--- src/rtl/ibus_lane_rx.sv ---
// ibus_lane_rx: deserialises strobe-framed words from the two-lane iBus,
// checks even parity and frame length, and buffers good words in a FIFO.
module ibus_lane_rx #(
    parameter int unsigned DATA_W     = 8,
    parameter int unsigned FIFO_DEPTH = 4
) (
    input  logic                        clk,
    input  logic                        rst,
    input  logic [1:0]                  ibus,
    output logic [DATA_W-1:0]           rx_data,
    output logic                        rx_valid,
    input  logic                        rx_ready,
    output logic [$clog2(FIFO_DEPTH):0] fifo_count,
    output logic                        parity_err,
    output logic                        frame_err,
    output logic                        overflow
);

    localparam int unsigned PTR_W = $clog2(FIFO_DEPTH);
    localparam int unsigned CNT_W = PTR_W + 1;
    localparam int unsigned BC_W  = $clog2(DATA_W + 1);

    typedef enum logic [2:0] {
        S_IDLE,
        S_SHIFT,
        S_PAR,
        S_STOP,
        S_DRAIN
    } state_t;

    state_t              state_q;
    logic [DATA_W-1:0]   shreg_q;
    logic [BC_W-1:0]     bitcnt_q;
    logic                par_q;

    logic [DATA_W-1:0]   mem_q [FIFO_DEPTH];
    logic [PTR_W-1:0]    wr_ptr_q, wr_ptr_d;
    logic [PTR_W-1:0]    rd_ptr_q, rd_ptr_d;
    logic [CNT_W-1:0]    count_d;
    logic [DATA_W-1:0]   head_d;

    logic lane;
    logic strobe;
    logic wr_req;
    logic pop;
    logic full;
    logic wr_acc;
    logic ovf_c;

    assign lane   = ibus[0];
    assign strobe = ibus[1];

    // A completed frame with the strobe back low and even parity is a write request.
    assign wr_req = (state_q == S_STOP) && !strobe && !(^{shreg_q, par_q});
    assign pop    = rx_valid && rx_ready;
    assign full   = (fifo_count == CNT_W'(FIFO_DEPTH));
    // A pop in the same cycle frees a slot, so a full FIFO can still take the word.
    assign wr_acc = wr_req && (!full || pop);
    assign ovf_c  = wr_req && full && !pop;

    // Frame FSM: sampling, framing checks and error pulses.
    always_ff @(posedge clk) begin
        if (rst) begin
            state_q    <= S_IDLE;
            shreg_q    <= '0;
            bitcnt_q   <= '0;
            par_q      <= 1'b0;
            parity_err <= 1'b0;
            frame_err  <= 1'b0;
        end else begin
            parity_err <= 1'b0;
            frame_err  <= 1'b0;
            case (state_q)
                S_IDLE: begin
                    if (strobe) begin
                        shreg_q  <= {shreg_q[DATA_W-2:0], lane};
                        bitcnt_q <= BC_W'(1);
                        state_q  <= S_SHIFT;
                    end
                end
                S_SHIFT: begin
                    if (!strobe) begin
                        frame_err <= 1'b1;
                        state_q   <= S_IDLE;
                    end else begin
                        shreg_q  <= {shreg_q[DATA_W-2:0], lane};
                        bitcnt_q <= bitcnt_q + BC_W'(1);
                        if (bitcnt_q == BC_W'(DATA_W - 1)) begin
                            state_q <= S_PAR;
                        end
                    end
                end
                S_PAR: begin
                    if (!strobe) begin
                        frame_err <= 1'b1;
                        state_q   <= S_IDLE;
                    end else begin
                        par_q   <= lane;
                        state_q <= S_STOP;
                    end
                end
                S_STOP: begin
                    if (strobe) begin
                        frame_err <= 1'b1;
                        state_q   <= S_DRAIN;
                    end else begin
                        parity_err <= ^{shreg_q, par_q};
                        state_q    <= S_IDLE;
                    end
                end
                S_DRAIN: begin
                    if (!strobe) begin
                        state_q <= S_IDLE;
                    end
                end
                default: state_q <= S_IDLE;
            endcase
        end
    end

    // Next pointers, occupancy and the head word seen after this edge.
    always_comb begin
        rd_ptr_d = rd_ptr_q + PTR_W'(pop);
        wr_ptr_d = wr_ptr_q + PTR_W'(wr_acc);
        count_d  = fifo_count;
        if (wr_acc && !pop) begin
            count_d = fifo_count + CNT_W'(1);
        end else if (!wr_acc && pop) begin
            count_d = fifo_count - CNT_W'(1);
        end
        head_d = rx_data;
        if (count_d != '0) begin
            // The word being written becomes the head only when nothing else remains.
            if (wr_acc && (wr_ptr_q == rd_ptr_d)) begin
                head_d = shreg_q;
            end else begin
                head_d = mem_q[rd_ptr_d];
            end
        end
    end

    // FIFO storage; contents need no reset since occupancy gates visibility.
    always_ff @(posedge clk) begin
        if (wr_acc) begin
            mem_q[wr_ptr_q] <= shreg_q;
        end
    end

    // FIFO control and registered output side.
    always_ff @(posedge clk) begin
        if (rst) begin
            wr_ptr_q   <= '0;
            rd_ptr_q   <= '0;
            fifo_count <= '0;
            rx_data    <= '0;
            rx_valid   <= 1'b0;
            overflow   <= 1'b0;
        end else begin
            wr_ptr_q   <= wr_ptr_d;
            rd_ptr_q   <= rd_ptr_d;
            fifo_count <= count_d;
            rx_data    <= head_d;
            rx_valid   <= (count_d != '0);
            overflow   <= ovf_c;
        end
    end

endmodule

--- config.mk ---
export PLATFORM = ihp-sg13g2
export DESIGN_NAME = ibus_lane_rx
export DESIGN_NICKNAME = d
export VERILOG_FILES = /design/src/rtl/ibus_lane_rx.sv
export SDC_FILE = /design/constraint.sdc
export NUM_CORES = 1
export LEC_CHECK = 0
export ABC_AREA = 1
export ABC_CLOCK_PERIOD_IN_PS = 2500
export CELL_PAD_IN_SITES_DETAIL_PLACEMENT = 1
export CELL_PAD_IN_SITES_GLOBAL_PLACEMENT = 2
export CORE_MARGIN = 20
export CORE_UTILIZATION = 40
export DETAILED_ROUTE_END_ITERATION = 7
export DONT_BUFFER_PORTS = 1
export GPL_ROUTABILITY_DRIVEN = 1
export GPL_TIMING_DRIVEN = 0
export PLACE_DENSITY = 0.87
export SLEW_MARGIN = 25
export SYNTH_ARGS = -nofsm -noshare
export SYNTH_HDL_FRONTEND = slang
export SYNTH_SLANG_ARGS = --single-unit
--- constraint.sdc ---
create_clock -name clk -period 2.5 [get_ports clk]
set_clock_uncertainty 0.2 [all_clocks]
set_input_delay 0.25 -clock clk [delete_from_list [all_inputs] [get_ports clk]]
set_output_delay 0.25 -clock clk [all_outputs]
set_load 0.05 [all_outputs]
* Word-level counts from Yosys, hierarchy flattened
Memories as Yosys holds them, arrays and structs flattened. A register that Yosys moved wholly into a read port is not among the register bits.
Cells that the tools add are included.
** Storage, ports and cells
- Bits in registers :: 27
- Output and inout bits :: 15
- Memories :: 1
- Bits of input ports :: 5
- Logic and storage cells :: 70
- RAM bits :: 32
** Operators by class
- Equal/unequal tests :: 10
- Bitwise gates (word level) :: 1
- Add/subtract/negate cells :: 5
- Mux-type cells :: 17
- Reductions and logical operators :: 25
** Memory list
- mem_q :: words 4, width 8, rd ports 1, clocked after memory_dff 1, write ports 1, RTL line 36 : logic [DATA_W-1:0] mem_q [FIFO_DEPTH];
** Operators by type and width (count)
- 2-to-1 mux 3 bit :: 7
- case mux 3 bit (5 select lines) :: 1
- parity 9 bit :: 1
- logical AND 1 bit :: 8
- 2-to-1 mux 4 bit :: 2
- case mux 4 bit (2 select lines) :: 1
- equality test 3 x 2 -> 1 bit (second input constant) :: 2
- equality test 3 bit (second input constant) :: 2
- != test 2 bit (second input constant) :: 3
- AND reduction 3 bit :: 2
- zero test 1 bit :: 5
- adder 2 x 1 -> 2 bit :: 2
- adder 4 x 1 -> 4 bit (second input constant) :: 1
- equality test 4 x 3 -> 1 bit (second input constant) :: 1
- 2-to-1 mux 1 bit :: 4
- AND reduction 2 bit :: 2
- OR reduction 2 bit :: 2
- adder 3 x 1 -> 3 bit (second input constant) :: 1
- equality test 3 x 1 -> 1 bit (second input constant) :: 1
- zero test 3 bit :: 1
- != test 3 bit (second input constant) :: 1
- nonzero test 3 bit :: 1
- OR reduction 3 bit :: 1
- subtractor 3 x 1 -> 3 bit (second input constant) :: 1
- 5 further kinds :: 5

* Depth between registers and ports, before layout
Gate-level depths: netlist (run 1).
- Word-level depth :: 9
- Mapped depth :: 16
- Gate-level depth less buffers :: 16

* Least setup slack after synthesis (run 1)
Ideal clock, no wire load.
- Path type :: register to register
- Start point :: register rx_valid
- End point :: register rx_data[0] (read register of mem_q)
- Period minus slack after synthesis :: 1.845 ns
- Cell stages (with the launch flop) :: 12
- Slack :: 0.655 ns
- Arrival time :: 1.527 ns
- Setup time :: 0.118 ns
- Data required time :: 2.182 ns
- Buffers on the path :: 2
- Path through :: dfrbpq_1 nand2_1 inv_1 nand2_1 xnor2_1 xnor2_1 nand3_1 buf_2 buf_4 o21ai_1 nand2_1 nor2b_2
** On the way
- Longest elaborated chain between the ends :: 8
- Elaborated cells between the ends (all ways) :: 11
- Those cells by class :: add/sub: 1; mux: 2; reduce/logical: 8
** Ends and longest elaborated chain
- start: declaration :: RTL line 11 : output logic rx_valid,
- start signal: assignment :: RTL line 163 : rx_valid <= (count_d != '0);
- logical AND 1 bit * :: RTL line 55 : assign pop = rx_valid && rx_ready;
- logical OR 1 bit :: RTL line 58 : assign wr_acc = wr_req && (!full || pop);
- logical AND 1 bit :: RTL line 58
- zero test 1 bit :: RTL line 128 : end else if (!wr_acc && pop) begin
- logical AND 1 bit :: RTL line 128
- 2-to-1 mux 3 bit :: RTL line 128
- 2-to-1 mux 3 bit :: RTL line 126 : if (wr_acc && !pop) begin
- nonzero test 3 bit :: RTL line 132 : if (count_d != '0) begin
- end: declaration :: RTL line 10 : output logic [DATA_W-1:0] rx_data,
Mark *: on every way between the ends. The rest lies on a longest branch, timed or not.
A chain may end at the register's enable or synchronous reset.

* Final worst setup path (run 1)
- Start point :: register rx_valid
- End point :: register rx_data[2] (read register of mem_q)
The elaborated chain is that of the path after synthesis.

==> out/results.env, run 1 <==
SETUP.WORST_PATH.END_CLASS='flip-flop'
SYNTHDOMINANTAREACELLTYPE='dfrbpq_1'
SYNTH_COMMONEST_CELLS='nand2_1 (72), o21ai_1 (71), dfrbpq_1 (67), inv_1 (48), a21oi_1 (37)'
GLOBALROUTEOVERFLOWTOTAL=0
HOLD_END='fifo_count[0]$_SDFF_PP0_'
NUM_VIAS=2780
TOTALWIRELENGTH_MICRONS=12000
MULTI_INPUT_GATE_AREA_IN_THE_FINAL_LAYOUT_SQ_UM=2450
WORST-SLEW-PIN-TRANSITION_NS=0.300
GROUTE.USAGE.OVERALL=0.0652
VDD_IR_DROP_MAX_mV=32.9
PORT_BUFFERS=0
ROUTE.ANTENNA.REMAINING_NETS=0
SETUP_TNS_NS=0
CRITPATHREQUIREDTIME_NS=2.53
HOLDCRITPATHCLASS='input port to flip-flop'
ROWS=31
INSERTEDDIODECOUNT=0
YS_SEQ_AREA_FRAC=0.538
DRIVE_GT1_FRAC=0.0886
PATH_CLASS='flip-flop to flip-flop'
GRT_SETUP_UNREPAIRED='no'
WL_METAL2_MICRONS=6660
DIE_AREA_SQ_UM=26700
R2R.WORST_PATH.CELLS=13
CTS-HTREE-LEVELS=4
AREAL_POWER_DENSITY_OVER_THE_CELLS_nW_PER_UM2=438
WORST_EP_ARRIVAL_NS=2.27
METAL3ROUTEDLENGTH_MICRONS=5220
SYNTH.AVG_CELL_AREA_SQ_UM=15.2
TIMING.FINAL.MAX_SLEW_VIOLATIONS=0
AVGVIACOUNTPERCELL=5.36
INTERNAL-POWER_W=0.00234
SEQ_POWER_SHARE=0.541
IO_PINS=20
CLK_LATENCY_NS=0.34
DRT-INITIAL-DRC-COUNT=110
NETS=513
FINAL_MIN_PERIOD_OVER_CLOCK_PERIOD=0.899
INITIAL_CORE_UTIL=0.422
WORSTPATHMAXFANOUT=8
START_KIND='flip-flop'
NUMCTSBUFFERS=17
RUN_STATUS='finished with violations'
SYNTH.TOP_CELLS.BY_AREA='dfrbpq_1 (54%), o21ai_1 (11%), nand2_1 (8.6%), a21oi_1 (5.5%), inv_1 (4.3%)'
DOMINANTREGCELLSYNTH='dfrbpq_1'
GP_CONGESTION=0.456
HOLD_SLACK_NS=0.0187
CTS_TREE='built'
CTS.SINK_COUNT=67
YOSYS_REGISTER_BITS=67
SYNTH_MOST_COMMON_CELL='nand2_1'
DETAIL_ROUTE.WL_PER_CELL_MICRONS=23.1
CTS.ROOT.BUFFER_CELL='buf_4'
POST-DP-HPWL_MICRONS=9200
PINS_OVER_THEIR_FANOUT_LIMIT=1
WORST_HOLD_STARTPOINT='rx_ready'
POSTCTSSETUPBUFFERS=0
PATH_CLK_SLEW_NS=0.03
SYNTH.DISTINCT_CELLS=24
CLOCK_POWER_SHARE=0.261
DETAILEDROUTE.FIRSTPASSITERATIONCOUNT=4
REPORT.FINAL.SETUP_VIOL=0
POWER.SHARE.SWITCHING=0.262
MAPPED_CELL_AREA_SQ_UM=6110
DIE_W_MICRONS=164
WORST_R2R_ENDPOINT='rx_data[2]$_SDFFE_PP0P_'
GRT_MAX_DEGREE=17
CLK_PATH_BUF_DEPTH=2
NUMBER_OF_FAILING_HOLD_ENDPOINTS_AT_THE_FINAL_STAGE=0
NET_SWITCHING_POWER_FIGURE_W=0.000831
HOLDPATHSTAGES=4
TIMING.FMAX_MHz=445
WL_METAL4_MICRONS=122
VIA_COUNT_OF_THE_FIRST_GLOBAL_ROUTING_PASS=3063
YOSYS_WARNINGS=1
GLOBAL_ROUTE_WIRE_LENGTH_BEFORE_REPAIR_MICRONS=19600
ANTENNA_VIOLATIONS_BEFORE_REPAIR=0
PWR-SHARE-COMB=0.199
RELSLEWSLACK=0.880
P_LEAK_nW=432
FAILED_CHECKS='max-fanout violations'
TAP-CELL-COUNT=0
LAYOUT.AREA.SEQ_SQ_UM=3280
FINAL.MIN_CLOCK_PERIOD_NS=2.25
DIE_H_MICRONS=164
CORE_SQ_UM=14500
SYNTHTOLAYOUTAREAGROWTH_PCT=18.7
DRC_ERRORS_LEFT=0
NETLIST.AREA_LEADER.SHARE=0.538
REG2REG_SLACK_NS=0.25
CAP_VIOL_MAX_COUNT=0
WORSTREG2REGSTART='rx_valid$_SDFF_PP0_'
NFILLCELLS=1031
MAXUSEDROUTINGLAYER='Metal4'
SYN-INSTANCE-COUNT=402
## cells by family after synthesis
family | share of synthesized area
DFF | 0.538
other | 0.00119
xor gates and xnor gates | 0.0309
buffers and inverters | 0.0606
AOI/OAI and AO/OA | 0.164
and+or+nand+nor | 0.205
## placed cells by master, fill, tap and decap left out, drive strengths merged
cell | synthesis | final
nand2 | 82 | 82
o21ai | 71 | 71
tiehi | 1 | 67
dfrbpq | 67 | 67
inv | 48 | 61
buf | 13 | 47
a21oi | 37 | 37
nand3 | 24 | 24
nor2 | 19 | 19
xnor2 | 10 | 10
nor3 | 9 | 9
nor2b | 9 | 9
dlygate4sd3 | 0 | 4
xor2 | 3 | 3
nand4 | 2 | 2
nand2b | 2 | 2
and2 | 2 | 2
a22oi | 1 | 1
a21o | 1 | 1
and3 | 1 | 1
## worst max-delay path, cell delays in order (launching register included)
cell and delay, ns:
dfrbpq_2 0.27, nand2_2 0.13, inv_1 0.14, nand2_1 0.10, nand2_1 0.10, buf_1 0.21, inv_2 0.13, buf_1 0.12
buf_1 0.17, o21ai_1 0.17, nand3_1 0.14, o21ai_1 0.10, nand2_1 0.08, nor2b_2 0.09
## area by class of cell
| type | count | area share |
|---|---|---|
| Timing Repair Buffer | 21 | 0.0265 |
| Buffer | 13 | 0.0150 |
| Clock inverter | 13 | 0.00976 |
| Clock buffer | 17 | 0.0541 |
| Sequential cell | 67 | 0.453 |
| Tie cell | 67 | 0.0671 |
| Inverter | 48 | 0.0363 |
| Multi-Input combinational cell | 273 | 0.338 |
## power by group through the flow
stage / combinational (W) / clock (W) / sequential (W)
final: 0.000631 / 0.000827 / 0.00172
after global routing: 0.000714 / 0.000892 / 0.00173
after CTS: 0.000634 / 0.000841 / 0.00172
after detailed placement: 0.000626 / 0 / 0.00173
after global placement: 0.000588 / 0 / 0.00173
after floorplan: 0.000480 / 0 / 0.00171
## repair_timing
action / CTS / global route
hold endpoints to repair: 13 / 0
endpoints found under the setup margin: 6 / 3
gates resized for setup: 2 / 3
hold buffers: 4 / 0
cloned: 0 / 0
## worst max path at each step
| stage | end | depth (start not counted) | from | slack [ns] |
|---|---|---|---|---|
| finish | rx_data[2]$_SDFFE_PP0P_ | 13 | rx_valid$_SDFF_PP0_ | 0.25 |
| global route | mem_q[1][1]$_DFFE_PP_ | 12 | shreg_q[6]$_SDFFE_PP0P_ | 0.03 |
| CTS | rx_data[1]$_SDFFE_PP0P_ | 14 | rx_valid$_SDFF_PP0_ | 0.09 |
| detailed placement | rx_data[1]$_SDFFE_PP0P_ | 14 | rx_valid$_SDFF_PP0_ | -0.11 |
| global placement | rx_data[1]$_SDFFE_PP0P_ | 11 | rx_valid$_SDFF_PP0_ | 0.05 |
| floorplan | rx_data[0]$_SDFFE_PP0P_ | 11 | rx_valid$_SDFF_PP0_ | 0.65 |
## registers in the layout, indices dropped and copies added (netlist names), 2 cells and up
signal      flops
wr_ptr_q        2
shreg_q         8
state_q         3
mem_q          32
rd_ptr_q        2
rx_data         8
fifo_count      3
bitcnt_q        4
## through the flow
step | std cells | instance area [sq um] | power [W] | util | setup WS [ns]
3_5_place_dp | 485 | 6710 | 0.00236 | 0.464 | -0.108
6_report | 519 | 7250 | 0.00317 | 0.501 | 0.251
4_1_cts | 519 | 7240 | 0.00319 | 0.501 | 0.0943
3_3_place_gp | 468 | 6580 | 0.00232 | 0.456 | 0.0542
2_1_floorplan | 468 | 6580 | 0.00219 | - | 0.655
5_1_grt | 519 | 7250 | 0.00333 | 0.501 | 0.0344
## metal layers
metal / GRT usage / up-vias
Metal5: 0 / -
Metal4: 0 / 0
Metal3: 0.103 / 23
Metal2: 0.165 / 1233
Metal1: - / 1524
Note: power is estimated with default switching activity, not from simulation.
==> inputs of run 2 (changes only) <==
--- a/config.mk
+++ b/config.mk
@@ -9,7 +9,7 @@
 export ABC_CLOCK_PERIOD_IN_PS = 2500
 export CELL_PAD_IN_SITES_DETAIL_PLACEMENT = 1
 export CELL_PAD_IN_SITES_GLOBAL_PLACEMENT = 2
-export CORE_MARGIN = 20
+export CORE_MARGIN = 35
 export CORE_UTILIZATION = 40
 export DETAILED_ROUTE_END_ITERATION = 7
 export DONT_BUFFER_PORTS = 1
==> out/results.env, run 2 (synthesis gave the netlist of run 1 again) <==
RUN_STATUS='finished with violations'
FAILED_CHECKS='max-fanout violations'
NUMCTSBUFFERS=17
AREAL_POWER_DENSITY_OVER_THE_CELLS_nW_PER_UM2=437
DRT-INITIAL-DRC-COUNT=84
TIMING.CRITICAL_PATH.MAX_DELAY_FAMILY='buffers and inverters'
PORT_BUFFERS=0
CLK_PATH_BUF_DEPTH=2
INTERNAL-POWER_W=0.00234
GROUTE.USAGE.OVERALL=0.0459
CRITICAL-PATH-MAX-STAGE-DELAY_NS=0.27
NFILLCELLS=1017
TIMING.CRITICAL_PATH.CELLS='nand2_2 > inv_1 > nand2_1 > xnor2_1 > buf_2 > xnor2_1 > nand3_1 > buf_2 > buf_4 > buf_1 > o21ai_1 > nand2_1 > nor2b_2'
VDD_IR_DROP_MAX_mV=4.41
WORST_HOLD_STARTPOINT='rx_ready'
MAXUSEDROUTINGLAYER='Metal4'
WORST_R2R_ENDPOINT='rx_data[2]$_SDFFE_PP0P_'
LARGEST_REGISTERS='mem_q: 32 flops, rx_data: 8 flops, shreg_q: 8 flops'
MOSTFREQUENTLAYOUTCELLS='o21ai_1 (71), nand2_1 (71), tiehi (67)'
DRIVE_GT1_FRAC=0.0867
SYNTHTOLAYOUTAREAGROWTH_PCT=18.7
CLOCK_POWER_SHARE=0.260
DRC_ERRORS_LEFT=0
DETAIL_ROUTE.WL_PER_CELL_MICRONS=23.7
TAP-CELL-COUNT=0
GLOBAL_ROUTE_WIRE_LENGTH_BEFORE_REPAIR_MICRONS=19600
CRITPATHBUFINV=5
CORE_SQ_UM=14500
CLK_LATENCY_NS=0.33
PINS_OVER_THEIR_FANOUT_LIMIT=1
DETAILEDROUTE.FIRSTPASSITERATIONCOUNT=4
CTS-HTREE-LEVELS=4
FINAL_WORST_SETUP_SLACK_NS=0.251
NET_SWITCHING_POWER_FIGURE_W=0.000826
DIE_AREA_SQ_UM=37500
GP_CONGESTION=0.487
FINAL_MIN_PERIOD_OVER_CLOCK_PERIOD=0.900
SEQ_POWER_SHARE=0.543
PLACEMENT.SETUP.WORST_SLACK_NS=-0.0532
POSTCTSSETUPBUFFERS=0
NUM_VIAS=2835
CTS.ROOT.BUFFER_CELL='buf_4'
WORST_EP_ARRIVAL_NS=2.27
DIE_H_MICRONS=194
LARGEST_REG_FLOPS=32
START_KIND='flip-flop'
CRITPATHREQUIREDTIME_NS=2.52
FINAL.MIN_CLOCK_PERIOD_NS=2.25
WORSTREG2REGSTART='rx_valid$_SDFF_PP0_'
GRT_SETUP_UNREPAIRED='no'
ROWS=31
POST-DP-HPWL_MICRONS=9560
TOTALWIRELENGTH_MICRONS=12300
ROUTE.ANTENNA.REMAINING_NETS=0
GLOBALROUTEOVERFLOWTOTAL=0
CTS.SINK_COUNT=67
WL_METAL2_MICRONS=6820
NUMBER_OF_FAILING_HOLD_ENDPOINTS_AT_THE_FINAL_STAGE=0
POWER.SHARE.SWITCHING=0.261
HOLD_END='fifo_count[0]$_SDFF_PP0_'
P_LEAK_nW=431
RELSLEWSLACK=0.880
FINAL_UTIL=0.501
METAL3ROUTEDLENGTH_MICRONS=5390
INSERTEDDIODECOUNT=0
HOLD_SLACK_NS=0.0104
WORSTPATHMAXFANOUT=8
GRT_MAX_DEGREE=17
INITIAL_CORE_UTIL=0.422
PATH_CLK_SLEW_NS=0.03
TIMING.FMAX_MHz=445
NETS=513
VIA_COUNT_OF_THE_FIRST_GLOBAL_ROUTING_PASS=3069
IO_PINS=20
LARGEST_REGISTER='mem_q'
DIE_W_MICRONS=194
SETUP.WORST_PATH.END_CLASS='flip-flop'
HOLDCRITPATHCLASS='input port to flip-flop'
TIMING.FINAL.MAX_SLEW_VIOLATIONS=0
SETUP_TNS_NS=0
R2R.WORST_PATH.CELLS=13
AVGVIACOUNTPERCELL=5.46
CAP_VIOL_MAX_COUNT=0
CTS_TREE='built'
REPORT.FINAL.SETUP_VIOL=0
REG2REG_SLACK_NS=0.25
CP_SLOWEST_CELL='dfrbpq_2'
WORST-SLEW-PIN-TRANSITION_NS=0.300
PATH_CLASS='flip-flop to flip-flop'
PWR-SHARE-COMB=0.198
WL_METAL4_MICRONS=108
ANTENNA_VIOLATIONS_BEFORE_REPAIR=0
HOLDPATHSTAGES=4
==> run 2: cell count changes in the layout (fill, tap and decap cells not counted) <==
cell,before,now
buf_1,23,24
buf_2,6,5
==> run 2: worst max path at each step <==
stage	endpoint	start	cells after the start
final	rx_data[2]$_SDFFE_PP0P_	rx_valid$_SDFF_PP0_	13
after floorplan	rx_data[0]$_SDFFE_PP0P_	rx_valid$_SDFF_PP0_	11
after detailed placement	rx_data[2]$_SDFFE_PP0P_	rx_valid$_SDFF_PP0_	13
after CTS	rx_data[2]$_SDFFE_PP0P_	rx_valid$_SDFF_PP0_	13
after global placement	rx_data[2]$_SDFFE_PP0P_	rx_valid$_SDFF_PP0_	11
after global routing	mem_q[0][2]$_DFFE_PP_	shreg_q[5]$_SDFFE_PP0P_	12
==> run 2: cell type report <==
cell class,instances,area [sq um],share of cell area
timing repair buffer,21,191,0.0263
clock buffer,17,392,0.0541
clock inverter,13,70.8,0.00977
tie,67,486,0.0671
sequential,67,3280,0.453
multi-input combinational,273,2450,0.338
inverter,48,263,0.0363
buffer,13,109,0.0150
==> run 2: worst register-to-register path: stages, from the launching register on <==
cell and delay [ns]:
dfrbpq_2 0.27, nand2_2 0.11, inv_1 0.14, nand2_1 0.10
xnor2_1 0.17, buf_2 0.18, xnor2_1 0.11, nand3_1 0.09
buf_2 0.13, buf_4 0.10, buf_1 0.15, o21ai_1 0.21
nand2_1 0.10, nor2b_2 0.09
==> run 2: per-layer routing <==
| layer | vias to the layer above | global-route usage |
|---|---|---|
| Metal5 | - | 0 |
| Metal2 | 1283 | 0.114 |
| Metal4 | 0 | 0 |
| Metal3 | 20 | 0.0735 |
| Metal1 | 1532 | - |
==> run 2: power by group through the flow <==
stage | Combinational [W] | Clock, W | Sequential [W]
5_1_grt | 0.000710 | 0.000880 | 0.00173
2_1_floorplan | 0.000480 | 0 | 0.00171
3_5_place_dp | 0.000620 | 0 | 0.00174
3_3_place_gp | 0.000586 | 0 | 0.00174
4_1_cts | 0.000627 | 0.000832 | 0.00173
6_report | 0.000627 | 0.000823 | 0.00172
==> run 2: metrics by stage <==
| stage | instances | power, W | instance area [sq um] |
|---|---|---|---|
| global route | 519 | 0.00332 | 7240 |
| detailed placement | 485 | 0.00236 | 6710 |
| floorplan | 468 | 0.00219 | 6580 |
| CTS | 519 | 0.00318 | 7240 |
| finish | 519 | 0.00317 | 7240 |
| global placement | 468 | 0.00232 | 6580 |
==> run 2: timing repair <==
action | in CTS | in global routing
hold endpoints to repair | 13 | 0
endpoints found under the setup margin | 3 | 6
hold buffers | 4 | 0
resized for setup | 1 | 3
==> inputs of run 3 (changes only) <==
==> constraint.sdc (replaced) <==
create_clock -name clk -period 2.5 [get_ports clk]
set_clock_uncertainty 0.2 [all_clocks]
set_input_delay 0.125 -clock clk [delete_from_list [all_inputs] [get_ports clk]]
set_output_delay 0.125 -clock clk [all_outputs]
set_load 0.05 [all_outputs]
==> out/results.env, run 3 (synthesis gave the netlist of run 1 again) <==
SYNTHTOLAYOUTAREAGROWTH_PCT=18.9
TIMING.CRITICAL_PATH.MAX_DELAY_FAMILY='buffers and inverters'
MOSTFREQUENTLAYOUTCELLS='o21ai_1 (71), nand2_1 (71), tiehi (67)'
SETUP_TNS_NS=0
GLOBALROUTEOVERFLOWTOTAL=0
DETAILEDROUTE.FIRSTPASSITERATIONCOUNT=4
CAP_VIOL_MAX_COUNT=0
TIMING.CRITICAL_PATH.CELLS='nand2_2 > inv_1 > nand2_1 > xnor2_1 > buf_2 > xnor2_1 > nand3_1 > buf_2 > buf_4 > buf_1 > o21ai_1 > nand2_1 > nor2b_2'
FINAL_UTIL=0.502
FINAL_MIN_PERIOD_OVER_CLOCK_PERIOD=0.900
P_LEAK_nW=431
AVGVIACOUNTPERCELL=5.46
HOLDPATHSTAGES=2
NUMBER_OF_FAILING_HOLD_ENDPOINTS_AT_THE_FINAL_STAGE=0
DIE_AREA_SQ_UM=37500
TOTALWIRELENGTH_MICRONS=12300
REPORT.FINAL.SETUP_VIOL=0
DRT-INITIAL-DRC-COUNT=89
GRT_MAX_DEGREE=17
PLACEMENT.CELL_AREA_SQ_UM=6710
GP_CONGESTION=0.487
AREAL_POWER_DENSITY_OVER_THE_CELLS_nW_PER_UM2=437
LARGEST_REGISTER='mem_q'
CP_SLOWEST_CELL='dfrbpq_2'
DETAIL_ROUTE.WL_PER_CELL_MICRONS=23.7
NETS=514
CRITPATHBUFINV=5
FINAL.MIN_CLOCK_PERIOD_NS=2.25
PLACEDCELLCOUNT=485
CLK_PATH_BUF_DEPTH=2
CLK_LATENCY_NS=0.33
WORSTPATHMAXFANOUT=8
R2R.WORST_PATH.CELLS=13
WORST_HOLD_STARTPOINT='mem_q[3][2]$_DFFE_PP_'
NUMCTSBUFFERS=17
GLOBAL_ROUTE_WIRE_LENGTH_BEFORE_REPAIR_MICRONS=19600
VDD_IR_DROP_MAX_mV=4.41
TIMING.FMAX_MHz=445
TIMING.FINAL.MAX_SLEW_VIOLATIONS=0
SETUP.WORST_PATH.END_CLASS='flip-flop'
CORE_SQ_UM=14500
CRITPATHREQUIREDTIME_NS=2.52
GROUTE.USAGE.OVERALL=0.0459
CRITICAL-PATH-MAX-STAGE-DELAY_NS=0.27
LAYOUTNONFILLERINSTCOUNT=520
LARGEST_REG_FLOPS=32
CTS.SINK_COUNT=67
DIE_W_MICRONS=194
POST-DP-HPWL_MICRONS=9560
CTS_TREE='built'
ROUTE.ANTENNA.REMAINING_NETS=0
HOLD_END='mem_q[3][2]$_DFFE_PP_'
ANTENNA_VIOLATIONS_BEFORE_REPAIR=0
DIE_H_MICRONS=194
FAILED_CHECKS='max-fanout violations'
WORSTREG2REGSTART='rx_valid$_SDFF_PP0_'
FINAL_DESIGN_AREA_NO_FILL_SQ_UM=7260
TAP-CELL-COUNT=0
WORST_R2R_ENDPOINT='rx_data[2]$_SDFFE_PP0P_'
NUM_VIAS=2841
HOLDCRITPATHCLASS='flip-flop to flip-flop'
PATH_CLASS='flip-flop to flip-flop'
PINS_OVER_THEIR_FANOUT_LIMIT=1
CTS-HTREE-LEVELS=4
START_KIND='flip-flop'
REG2REG_SLACK_NS=0.25
RUN_STATUS='finished with violations'
ROWS=31
PATH_CLK_SLEW_NS=0.03
WORST-SLEW-PIN-TRANSITION_NS=0.300
LARGEST_REGISTERS='mem_q: 32 flops, rx_data: 8 flops, shreg_q: 8 flops'
GRT_SETUP_UNREPAIRED='no'
DRC_ERRORS_LEFT=0
VIA_COUNT_OF_THE_FIRST_GLOBAL_ROUTING_PASS=3074
DRIVE_GT1_FRAC=0.0865
INITIAL_CORE_UTIL=0.422
RELSLEWSLACK=0.880
PORT_BUFFERS=0
WORST_EP_ARRIVAL_NS=2.27
CTS.ROOT.BUFFER_CELL='buf_4'
INSERTEDDIODECOUNT=0
IO_PINS=20
-- run 3: how the worst max path moves through the flow --
stage          depth (start not counted)                 endpoint                    start
5_1_grt                               12    mem_q[0][2]$_DFFE_PP_  shreg_q[5]$_SDFFE_PP0P_
2_1_floorplan                         11  rx_data[0]$_SDFFE_PP0P_      rx_valid$_SDFF_PP0_
3_3_place_gp                          11  rx_data[2]$_SDFFE_PP0P_      rx_valid$_SDFF_PP0_
4_1_cts                               13  rx_data[2]$_SDFFE_PP0P_      rx_valid$_SDFF_PP0_
6_report                              13  rx_data[2]$_SDFFE_PP0P_      rx_valid$_SDFF_PP0_
3_5_place_dp                          13  rx_data[2]$_SDFFE_PP0P_      rx_valid$_SDFF_PP0_
-- run 3: tightest hold or removal path, stage by stage (launching register included) --
cell	delay [ns]
dfrbpq_1	0.18
nand2_1	0.04
o21ai_1	0.04
-- run 3: through the flow --
step	power [W]	hold slack, ns	setup slack (ns)
after detailed placement	0.00236	-0.00968	-0.0532
after CTS	0.00319	0.0952	0.0385
after global placement	0.00232	-0.0102	0.0510
after floorplan	0.00219	-0.0163	0.655
after global routing	0.00332	0.111	0.00294
final	0.00317	0.0889	0.251
-- run 3: area by class of cell --
class                   count  area (sq um)
fillers                  1017          7190
flip-flops and latches     67          3280
multi-input cells         273          2450
tie cells                  67           486
clock buffers              17           392
inverters                  48           263
repair buffers             22           207
plain buffers              13           109
clock inverters            13          70.8
-- run 3: what timing repair did --
item | 4_1_cts | 5_1_grt
endpoints found under the setup margin | 3 | 6
hold buffers | 5 | 0
setup buffers | 0 | 0
gates resized for setup | 1 | 3
endpoints found under the hold margin | 20 | 0
-- run 3: routing by layer --
layer	wire, microns	share of wire	GRT usage	vias up
Metal4	113	0.0092	0	0
Metal3	5380	0.44	0.0736	24
Metal2	6830	0.55	0.114	1285
Metal1	-	-	-	1532
Metal5	0	0	0	-
-- run 3: power breakdown --
part | switching [W] | internal (W) | total [W]
registers | 0.000145 | 0.00157 | 0.00172
clock network | 0.000325 | 0.000497 | 0.000823
logic | 0.000357 | 0.000271 | 0.000628
total | 0.000827 | 0.00234 | 0.00317
